### src/rtl/mssd_controller.sv
// Serial demux frame controller: sequences port, length and payload phases of a frame.
// Optional MSSD_CTRL_ZERO_SKIP_EN adds lenZero so zero-length frames skip the payload phase.
module mssd_controller #(
  parameter int FRAME_CNT_W = 8
) (
  input  logic                   Clk,
  input  logic                   reset,
  input  logic                   serIn,
  input  logic                   abort,
  input  logic                   onecountCo,
  input  logic                   TwocountCo,
  input  logic                   downcountCo,
`ifdef MSSD_CTRL_ZERO_SKIP_EN
  input  logic                   lenZero,
`endif
  output logic                   onecountEn,
  output logic                   tworegEn,
  output logic                   twocountEn,
  output logic                   fourregEn,
  output logic                   downcountEn,
  output logic                   outEn,
  output logic                   busy,
  output logic                   done,
  output logic [FRAME_CNT_W-1:0] frameCount
);

  typedef enum logic [2:0] {
    IDLE = 3'd0,
    PORT = 3'd1,
    NUM  = 3'd2,
    XMIT = 3'd3,
    DONE = 3'd4
  } state_t;

  state_t state, state_next;

  always_ff @(posedge Clk or negedge reset) begin
    if (!reset) begin
      state <= IDLE;
    end else begin
      state <= state_next;
    end
  end

  // The counter advances on the edge that leaves DONE, so it always counts finished frames.
  always_ff @(posedge Clk or negedge reset) begin
    if (!reset) begin
      frameCount <= '0;
    end else if (state == DONE) begin
      frameCount <= frameCount + FRAME_CNT_W'(1);
    end
  end

  always_comb begin
    state_next = state;
    case (state)
      IDLE: begin
        if (!serIn && !abort) begin
          state_next = PORT;
        end
      end
      PORT: begin
        if (abort) begin
          state_next = IDLE;
        end else if (onecountCo) begin
          state_next = NUM;
        end
      end
      NUM: begin
        if (abort) begin
          state_next = IDLE;
        end else if (TwocountCo) begin
`ifdef MSSD_CTRL_ZERO_SKIP_EN
          state_next = lenZero ? DONE : XMIT;
`else
          state_next = XMIT;
`endif
        end
      end
      XMIT: begin
        if (abort) begin
          state_next = IDLE;
        end else if (downcountCo) begin
          state_next = DONE;
        end
      end
      DONE: begin
        state_next = IDLE;
      end
      default: begin
        state_next = IDLE;
      end
    endcase
  end

  // Moore decode: outputs depend only on the registered state.
  always_comb begin
    onecountEn  = 1'b0;
    tworegEn    = 1'b0;
    twocountEn  = 1'b0;
    fourregEn   = 1'b0;
    downcountEn = 1'b0;
    outEn       = 1'b0;
    done        = 1'b0;
    busy        = (state != IDLE);
    case (state)
      PORT: begin
        onecountEn = 1'b1;
        tworegEn   = 1'b1;
      end
      NUM: begin
        twocountEn = 1'b1;
        fourregEn  = 1'b1;
      end
      XMIT: begin
        downcountEn = 1'b1;
        outEn       = 1'b1;
      end
      DONE: begin
        done = 1'b1;
      end
      default: begin
      end
    endcase
  end

endmodule

### config.mk
export PLATFORM = ihp-sg13g2
export DESIGN_NAME = mssd_controller
export DESIGN_NICKNAME = d
export VERILOG_FILES = /design/src/rtl/mssd_controller.sv
export SDC_FILE = /design/constraint.sdc
export NUM_CORES = 1
export LEC_CHECK = 0
export ABC_AREA = 1
export BUFFER_PORTS_ARGS = -buffer_cell sg13g2_buf_2
export CORE_AREA = 18 18 81 84
export DETAILED_ROUTE_END_ITERATION = 10
export DIE_AREA = 0 0 99 102
export GPL_TIMING_DRIVEN = 0
export SETUP_SLACK_MARGIN = 0.2
export SLEW_MARGIN = 25
export SYNTH_ARGS = -nofsm -noshare
export SYNTH_HDL_FRONTEND = slang
export SYNTH_SLANG_ARGS = --single-unit
### constraint.sdc
create_clock -name Clk -period 1.3 [get_ports Clk]
set_input_delay 0.13 -clock Clk [delete_from_list [all_inputs] [get_ports Clk]]
set_output_delay 0.13 -clock Clk [all_outputs]
set_load 0.02 [all_outputs]
# Yosys cells after proc, flatten, opt, wreduce, memory -nomap -nowiden
# Index checks and enable logic that the tools add are counted.
[op_classes]
addsub = 1
n_eq_ne = 8
mux = 12
reduce_logical = 6
[ops]
columns = ["operator", "count"]
rows = [
  ["$mux 3", 7],
  ["$pmux 3 s4", 1],
  ["$ne 3x3->1 const B", 3],
  ["$add 8x1->8 const B", 1],
  ["$eq 3x2->1 const B", 2],
  ["$mux 1", 4],
  ["$reduce_and 4->1", 1],
  ["$eq 3x1->1 const B", 1],
  ["$eq 3x3->1 const B", 1],
  ["$logic_not 3->1", 1],
  ["$reduce_bool 3->1", 1],
  ["$logic_not 1->1", 2],
  ["$ne 2x2->1 const B", 1],
  ["$logic_and 1x1->1", 1],
]
[totals]
ff_bits = 11
inputBits = 7
output_inout_bits = 16
wordCells = 29

# Depth between registers and ports, before layout
# Gate-level depths: netlist (run 1).
[depth]
word_depth = 4
mapped_depth = 7

# Worst setup path before layout (run 1)
# OpenSTA, ideal clock, no wires.
[synth_path]
path_type = "register to register"
startpoint = "register frameCount[0]"
endpoint = "register frameCount[5]"
setup_ns = 0.118
arrival_time_ns = 0.726
required_time_ns = 1.182
path_slack_ns = 0.455
stages_incl_launch_ff = 5
n_path_buf = 0
period_less_slack_ns = 0.845
path_cell_list = "dfrbpq_1 nand3_1 nor3_2 nand3_1 nor2b_1"
[synth_via]
elab_chain_len = 1
[synth_rtl]
columns = ["element", "line", "rtl"]
rows = [
  ["start: declaration", "24", "output logic [FRAME_CNT_W-1:0] frameCount"],
  ["start signal: assignment", "50", "frameCount <= frameCount + FRAME_CNT_W'(1);"],
  ["$add 8x1->8", "50", ""],
]
# No other way between the ends.
# A chain may end at the register's enable or synchronous reset.

# Final worst setup path (run 1)
[layout_path]
startpoint = "register state[0]"
endpoint = "output port outEn"
[layout_via]
elab_chain_len = 2
[layout_rtl]
columns = ["element", "line", "rtl"]
rows = [
  ["start: declaration", "35", "state_t state, state_next;"],
  ["start signal: assignment", "41", "state <= state_next;"],
  ["$eq 3x2->1", "106", "case (state)"],
  ["$mux 1", "106", ""],
  ["end: declaration", "21", "output logic outEn,"],
]
# No other way between the ends.

==> results.cfg, run 1 <==
[outcome]
status = finished clean

[sta]
slew_viol_final = 0
max_freq_mhz = 1064
hold_violations = 0
max_slew_margin_pct = 91.67
rsz0062_at_grt = false
drv_fanout = 0
period_share_pct = 72.28
fin_crit_ns = 0.9397
fin_tns_setup_ns = 0
finalSetupViolCount = 0
fin_skew_ns = 0.001087
tightestPinTransition_ns = 0.2088

[synth]
synth_common_cells = nand2_1, dfrbpq_1, nand3_1, inv_1, nor2_1
ys_ff_latch = 11
post_synth_and_or_nand_nor_area_fraction_pct = 32.57
yosysMostFrequentCell = nand2_1
synth_mux_area_share_pct = 0
syn_nets = 75
netlist-cell-type-count = 16
yosys_most_used_dff = dfrbpq_1
yosysSeqAreaShare_pct = 52.29
synth_top_area_cell = dfrbpq_1
syn_area_per_cell_sq_um = 15.16
ys_warn_count = 1
yosysTopAreaCellShare_pct = 52.29
synth_area_leaders = dfrbpq_1, nand2_1, nand3_1
synthCells = 68
synth-compound-area-share_pct = 1.761
synth_area_sq_mm = 0.001031
synth_comb_area_leader = simple AND/OR/NAND/NOR gates
synth-xor-area-share_pct = 7.042

[routing]
drc = 0
ant_nets = 0
routed_wl_um = 1840
detail_route.iter0.violations = 25
via_per_inst = 4.958
wl_per_cell_um = 19.37
first_pass_iters = 4
dr_total_vias = 471

[clocking]
clk_pin_slew_ns = 0.06
postCtsHoldBufs = 0
cts_tree = done
cts_buffers = 3
cts_htree_levels = 1
postCtsSetupBuffers = 0
numClockSinks = 11
cts.repair.resized = 0
clock_latency_ns = 0.16
cts_root_buffer = buf_2
cts_max_path_buffers = 2

[final_layout]
fin_util_pct = 31.67
syn2layout_area_growth_pct = 23.24
n_antenna_cell = 0
final_nets = 103
layout-drive-gt1-share_pct = 29.47

[die]
die_h_um = 102
taps = 0
dieWidth_um = 99
core_area_sq_mm = 0.004010
top_level_ports = 23
num_rows = 17
die_area_sq_mm = 0.01010
start_util_pct = 25.70

[placed_design]
hpwl_um = 1530
place.gp.congestion = 0.5118
io_buffer_count = 22

[power]
p_comb_share_pct = 31.3
p_seq_share_pct = 57.4
clkPwrFrac_pct = 11.4
power_w = 0.001011
p_int_w = 0.0007139
switching_share_pct = 29.37
netSwitchingPower_w = 0.0002969
cellLeakagePower_nw = 172.5
power.density_mw_per_mm2 = 796.0
peakVddDrop_v = 0.002276

[grt]
grt_util_all_layers_pct = 2.847
grt_max_degree = 9
antenna_found_initial = 0
grt_overflow_total = 0
grt_pass1_vias = 484
grt_pass1_wl_um = 2995

[worst_setup_path]
r2r_cells = 6
required_ns = 1.17
endpoint_kind = primary output
critPathKind = reg2out
start_kind = flip-flop
cp_max_fo = 6
arrival_ns = 0.81

[flow_run]
max_cap_violations = 0

[min_path]
whs_path_depth = 2
holdCritPathClass = in2reg
-- metrics by stage --
stage / hold slack [ns] / instances / setup slack, ns / area [sq um]
global placement: 0.2691 / 90 / 0.4090 / 1230
floorplan: 0.1887 / 68 / 0.4554 / 1031
detailed placement: 0.2729 / 91 / 0.3924 / 1237
CTS: 0.09152 / 95 / 0.3439 / 1270
global route: 0.08397 / 95 / 0.2591 / 1270
finish: 0.1015 / 95 / 0.3603 / 1270
-- registers in the layout, summed over array words and instances, names as in the netlist --
name        cells
state           3
frameCount      8
-- worst max-delay path, stage by stage (launching register included) --
cell and delay [ns]:
dfrbpq_1 0.26, nand3_1 0.17, inv_1 0.06, buf_1 0.07, buf_2 0.09
-- power by group through the flow --
stage | combinational (W) | sequential, W | clock (W)
final | 0.000316 | 0.000580 | 0.000115
after global routing | 0.000357 | 0.000585 | 0.000137
after global placement | 0.000315 | 0.000587 | 0
after CTS | 0.000321 | 0.000581 | 0.000121
after detailed placement | 0.000320 | 0.000589 | 0
after floorplan | 0.000189 | 0.000593 | 0
-- cells by family after synthesis --
logic type                after synthesis
xor gates and xnor gates                5
DFF                                    11
AOI/OAI and AO/OA                       2
and+or+nand+nor                        39
buffers and inverters                  11
-- cells in the final DEF, fill, tap and decap left out, types with 2 or more instances in the layout --
cell	instances
nor2b_1	3
buf_1	4
nor2_1	6
nand2_1	12
buf_2	25
a21oi_1	2
nand3_1	9
dfrbpq_1	11
nor3_1	2
inv_1	9
xnor2_1	4
nand4_1	2
and2_1	2
-- metal layers --
layer	global-route usage (%)	wire length [um]	vias to the layer above
Metal5	0	0	-
Metal4	0	2	0
Metal3	4.719	841	2
Metal2	6.864	996	192
Metal1	-	-	277
-- final timing paths --
kind,start,end,slack [ns]
max,state[0]$_DFFE_PN0P_,outEn,0.36
min,abort,state[2]$_DFFE_PN0P_,0.10
max reg2reg,state[1]$_DFFE_PN0P_,frameCount[6]$_DFFE_PN0P_,0.38
min reg2reg,frameCount[7]$_DFFE_PN0P_,frameCount[7]$_DFFE_PN0P_,0.29
max in group asynchronous,reset,state[0]$_DFFE_PN0P_,0.87
min in group asynchronous,reset,frameCount[4]$_DFFE_PN0P_,0.16
-- final cells by class --
class	instances	area, sq um
plain buffers	3	21.77
inverters	8	43.55
flip-flops and latches	11	538.9
fillers	290	2740
clock buffers	3	27.22
clock inverters	1	5.443
repair buffers	23	206.8
multi-input cells	46	426.4
Note: power is estimated with default switching activity, not from simulation.
==> run 2, diff against run 1 <==
--- a/config.mk
+++ b/config.mk
@@ -5,7 +5,7 @@
 export SDC_FILE = /design/constraint.sdc
 export NUM_CORES = 1
 export LEC_CHECK = 0
-export ABC_AREA = 1
+export ABC_AREA = 0
 export BUFFER_PORTS_ARGS = -buffer_cell sg13g2_buf_2
 export CORE_AREA = 18 18 81 84
 export DETAILED_ROUTE_END_ITERATION = 10
==> constraint.sdc (replaced) <==
create_clock -name Clk -period 0.8 [get_ports Clk]
set_input_delay 0.08 -clock Clk [delete_from_list [all_inputs] [get_ports Clk]]
set_output_delay 0.08 -clock Clk [all_outputs]
set_load 0.02 [all_outputs]
==> run 2 against run 1 <==
Highest routed layer unchanged. Die area is the same. Register-to-register slack lost 0.44 ns. Critical path type unchanged. Non-clock buffer count is 22 higher. Global-route usage rose by 0.58 points. Clock-buffer cell count stayed put. Utilization grew 12 points. Synthesized area decreased by 4.8%. The run now ends with setup timing unresolved.
==> results.cfg, run 2 <==
[outcome]
status = finished, violations left
violations = setup timing

[sta]
max_freq_mhz = 1149
drv_fanout = 0
rsz0062_at_grt = true
fin_skew_ns = 0.003292
max_slew_margin_pct = 91.05
slew_viol_final = 0
finalSetupViolCount = 10
hold_violations = 0
setup_ws_ns = -0.07050
period_share_pct = 108.8
tightestPinTransition_ns = 0.2243
fin_crit_ns = 0.8705
fin_tns_setup_ns = -0.3332

[clocking]
cts_tree = done
cts_max_path_buffers = 2
cts_root_buffer = buf_2
postCtsHoldBufs = 0
cts_buffers = 3
cts_htree_levels = 1
clock_latency_ns = 0.17
numClockSinks = 11
clk_pin_slew_ns = 0.06

[placed_design]
dpl_worst_slack_ns = -0.2022
io_buffer_count = 22
hpwl_um = 1557
place.gp.congestion = 0.5276

[final_layout]
final_common_cell = buf_2
layout_common_cells = buf_2, buf_8, buf_1
final_nets = 110
largest_reg_flops = 8
n_fill_cell = 260
syn2layout_area_growth_pct = 78.93
top_register = frameCount
n_antenna_cell = 0
top_regs = frameCount x8, state x3
final-seq-area_sq_um = 557.0
multi_input_area_sq_um = 480.8
layout-drive-gt1-share_pct = 60.78

[flow_run]
max_cap_violations = 0

[routing]
dr_total_vias = 504
via_per_inst = 4.941
detail_route.iter0.violations = 35
wl_per_cell_um = 22.43
drc = 0
first_pass_iters = 4
ant_nets = 0
routed_wl_um = 2288

[worst_setup_path]
cp_top_family = simple AND/OR/NAND/NOR gates
slowest_delay_ns = 0.22
required_ns = 0.72
cp_max_fo = 4
start_kind = flip-flop
endpoint_kind = primary output
crit_top_cell = buf_8
worstPathCellList = nor2b_2, and2_2, buf_8, buf_8
crit_slowest_cell = dfrbpq_2
cp_num_buf_inv = 2
critPathKind = reg2out
arrival_ns = 0.79

[power]
cellLeakagePower_nw = 154.4
peakVddDrop_v = 0.003809
power.density_mw_per_mm2 = 724.6

[synth]
yosysTopAreaCellShare_pct = 54.90
syn_area_per_cell_sq_um = 18.52
synth_top_area_cell = dfrbpq_1
synthCells = 53
syn_nets = 60
synth_area_leaders = dfrbpq_1, xnor2_1, xor2_1
synth_area_sq_um = 981.6
netlist-cell-type-count = 17
synth_common_cells = dfrbpq_1, nor3_1
yosysMostFrequentCell = dfrbpq_1
yosysSeqAreaShare_pct = 54.90
ys_ff_latch = 11
ys_warn_count = 1
yosys_most_used_dff = dfrbpq_1

[die]
die_area_sq_mm = 0.01010
num_rows = 17
core_area_sq_mm = 0.004010
top_level_ports = 23
start_util_pct = 24.48
die_h_um = 102
taps = 0
dieWidth_um = 99

[min_path]
holdCritPathClass = in2reg

[grt]
antenna_found_initial = 0
grt_pass1_wl_um = 3657
grt_overflow_total = 0
grt_max_degree = 9
grt_pass1_vias = 547
grt_util_all_layers_pct = 3.431
run 2: cell count changes in the layout (fill, tap and decap cells not counted), sizes merged, moves of 3 or more:
cell	before	now
xor2	1	4
nor2	7	2
inv	9	5
nand2	13	4
buf	29	51
nand3	9	2
run 2: worst register-to-register path, delay by kind of cell (launching register included):
kind	cells	stage delay, ns
buffers and inverters	1	0.09
DFF	1	0.21
and+or+nand+nor	2	0.31
xor gates and xnor gates	1	0.12
run 2: per-stage QoR:
step | total power, W | instances | util, % | hold WS, ns | instance area [sq um]
floorplan | 0.0008917 | 53 | - | 0.1381 | 1081
global placement | 0.0009475 | 75 | 31.95 | 0.2156 | 1281
detailed placement | 0.0009530 | 77 | 32.31 | 0.2164 | 1295
CTS | 0.001224 | 94 | 40.05 | 0.03410 | 1606
global route | 0.001330 | 102 | 43.80 | 0.02896 | 1756
finish | 0.001273 | 102 | 43.80 | 0.04987 | 1756
run 2: worst paths after layout:
check                                           from                        end  slack (ns)  depth (start not counted)
max reg2reg                     state[0]$_DFFE_PN0P_  frameCount[6]$_DFFE_PN0P_       -0.06                          4
min                                            abort       state[1]$_DFFE_PN0P_        0.05                          2
max                             state[1]$_DFFE_PN0P_                      outEn       -0.07                          4
min in group asynchronous                      reset  frameCount[2]$_DFFE_PN0P_        0.12                          1
min reg2reg                frameCount[2]$_DFFE_PN0P_  frameCount[2]$_DFFE_PN0P_        0.30                          1
max in group asynchronous                      reset  frameCount[0]$_DFFE_PN0P_        0.40                          2
run 2: logic make-up after synthesis:
| group | Yosys count | share of synthesized area [%] |
|---|---|---|
| buffers and inverters | 7 | 4.436 |
| multiplexers | 2 | 5.730 |
| XOR/XNOR | 8 | 11.83 |
| AND/OR/NAND/NOR | 25 | 23.11 |
| flip-flops | 11 | 54.90 |
run 2: area by class of cell:
class	count	share of cell area [%]
buffer	3	3.202
clock buffer	3	1.550
clock inverter	1	0.3099
inverter	4	1.240
multi-input combinational	35	27.38
sequential	11	31.71
timing repair buffer	45	34.61
run 2: power by group:
group / switching, W / internal (W)
combinational: 0.000106 / 0.000179
sequential: 0.0000200 / 0.000775
clock: 0.000114 / 0.0000787
total: 0.000240 / 0.00103
run 2: metal layers:
metal / global-route usage (%) / share of wire [%] / routed length [um] / vias up
Metal1: - / - / - / 282
Metal2: 7.898 / 52 / 1201 / 216
Metal3: 5.983 / 47 / 1068 / 6
Metal4: 0 / 0.74 / 17 / 0
Metal5: 0 / 0 / 0 / -
run 2: timing repair:
action                                 4_1_cts  5_1_grt
resized for setup                           19       13
setup endpoints to repair                   19       27
pin swaps                                   12       10
endpoints found under the hold margin        0        0
setup buffers                               13        8
==> run 3, diff against run 2 <==
==> constraint.sdc (replaced) <==
create_clock -name Clk -period 1.05 [get_ports Clk]
set_input_delay 0.105 -clock Clk [delete_from_list [all_inputs] [get_ports Clk]]
set_output_delay 0.105 -clock Clk [all_outputs]
set_load 0.02 [all_outputs]
==> run 3 against run 2 <==
Worst setup slack better by 0.23 ns. The run now ends clean. Critical path depth stayed put. Sequential cell count stayed put. Clock skew is 0.0030 ns higher. Via count is 6.0% lower. Wire length is 3.1% lower. Die area stayed put. Register-to-register slack better by 0.24 ns. First-iteration DRC count is 29% lower. Sequential share of layout area is 5.5 points higher. Utilization is 7.3 points lower. Non-clock buffer count is 9 lower.
==> results.cfg, run 3 (synthesized netlist as in run 2, its figures left out) <==
[outcome]
status = finished clean

[grt]
grt_max_degree = 9
grt_pass1_wl_um = 3564
grt_pass1_vias = 507
grt_overflow_total = 0
grt_util_all_layers_pct = 3.358
antenna_found_initial = 0

[routing]
first_pass_iters = 4
wl_per_cell_um = 23.84
dr_total_vias = 474
via_per_inst = 5.097
routed_wl_um = 2217
detail_route.iter0.violations = 25
ant_nets = 0
drc = 0

[power]
peakVddDrop_v = 0.003608
cellLeakagePower_nw = 168.2
power.density_mw_per_mm2 = 594.5

[sta]
slew_viol_final = 0
fin_crit_ns = 0.8906
max_freq_mhz = 1123
hold_violations = 0
tightestPinTransition_ns = 0.2232
period_share_pct = 84.81
fin_tns_setup_ns = 0
finalSetupViolCount = 0
fin_skew_ns = 0.006277
drv_fanout = 0
max_slew_margin_pct = 91.10
rsz0062_at_grt = true

[final_layout]
stdcell_count = 93
fin_util_pct = 36.47
top_regs = frameCount x8, state x3
layout-drive-gt1-share_pct = 46.24
layout_common_cells = buf_2, buf_1, dfrbpq_1
syn2layout_area_growth_pct = 48.98
top_register = frameCount
final-seq-area_sq_um = 544.3
final_nets = 101
n_antenna_cell = 0
multi_input_area_sq_um = 440.9
final_common_cell = buf_2
largest_reg_flops = 8
n_fill_cell = 263

[clocking]
cts_root_buffer = buf_2
cts_htree_levels = 1
cts_max_path_buffers = 2
clock_latency_ns = 0.16
numClockSinks = 11
clk_pin_slew_ns = 0.07
postCtsHoldBufs = 0
cts_tree = done
cts_buffers = 3

[die]
core_area_sq_mm = 0.004010
num_rows = 17
dieWidth_um = 99
taps = 0
top_level_ports = 23
die_area_sq_mm = 0.01010
start_util_pct = 24.48
die_h_um = 102

[placed_design]
dp.cells = 77
hpwl_um = 1573
place.gp.congestion = 0.5535
io_buffer_count = 22

[worst_setup_path]
r2r_cells = 5
cp_max_fo = 6
start_kind = flip-flop
r2r_slack_ns = 0.18
crit_path_end = twocountEn
r2r_start = state[2]$_DFFE_PN0P_
crit_slowest_cell = dfrbpq_2
arrival_ns = 0.79
cp_num_buf_inv = 2
cp_top_family = simple AND/OR/NAND/NOR gates
worstPathCellList = nor2b_2, and2_2, buf_2, buf_8
slowest_delay_ns = 0.22
path_depth = 4
worstSetupStartpoint = state[1]$_DFFE_PN0P_
endpoint_kind = primary output
critPathKind = reg2out
required_ns = 0.94
timing.rr.end = frameCount[7]$_DFFE_PN0P_

[min_path]
holdCritPathClass = in2reg

[flow_run]
max_cap_violations = 0
==> run 3: per-stage QoR <==
step | hold WS, ns | power, W | cell area [sq um] | setup WS [ns]
after floorplan | 0.1631 | 0.0006619 | 981.6 | 0.2043
after global placement | 0.2398 | 0.0007052 | 1181 | 0.1403
after detailed placement | 0.2417 | 0.0007088 | 1196 | 0.05447
after CTS | 0.05970 | 0.0008653 | 1395 | 0.1606
after global routing | 0.04440 | 0.0009047 | 1462 | 0.09212
final | 0.06153 | 0.0008694 | 1462 | 0.1594
==> run 3: what timing repair did <==
| action | 4_1_cts | 5_1_grt |
|---|---|---|
| hold endpoints to repair | 0 | 0 |
| setup buffers | 9 | 3 |
| resized for setup | 16 | 7 |
| endpoints found under the setup margin | 11 | 12 |
| pin swaps | 4 | 5 |
==> run 3: worst min path at each step <==
stage | from | end | slack (ns) | cells past startpoint
after global routing | abort | state[1]$_DFFE_PN0P_ | 0.04 | 2
final | abort | state[1]$_DFFE_PN0P_ | 0.06 | 2
after CTS | abort | state[0]$_DFFE_PN0P_ | 0.06 | 2
after floorplan | abort | state[0]$_DFFE_PN0P_ | 0.16 | 1
after detailed placement | abort | state[0]$_DFFE_PN0P_ | 0.24 | 2
after global placement | abort | state[1]$_DFFE_PN0P_ | 0.24 | 2
==> run 3: cell type report <==
class | count | area share, %
sequential | 11 | 37.22
inverter | 4 | 1.613
multi-input combinational | 35 | 30.15
clock buffer | 3 | 1.861
timing repair buffer | 36 | 27.05
buffer | 3 | 1.737
clock inverter | 1 | 0.3722
==> run 3: where the power goes <==
group	internal, W	switching [W]	total [W]
logic	0.0000621	0.0000601	0.000122
registers	0.000587	0.0000145	0.000602
clock network	0.0000599	0.0000852	0.000145
==> run 3: layer usage <==
layer | share of wire (%) | wire length [um] | GRT usage (%)
Metal5 | 0 | 0 | 0
Metal3 | 48 | 1056 | 5.909
Metal2 | 52 | 1155 | 7.663
Metal4 | 0.23 | 5 | 0
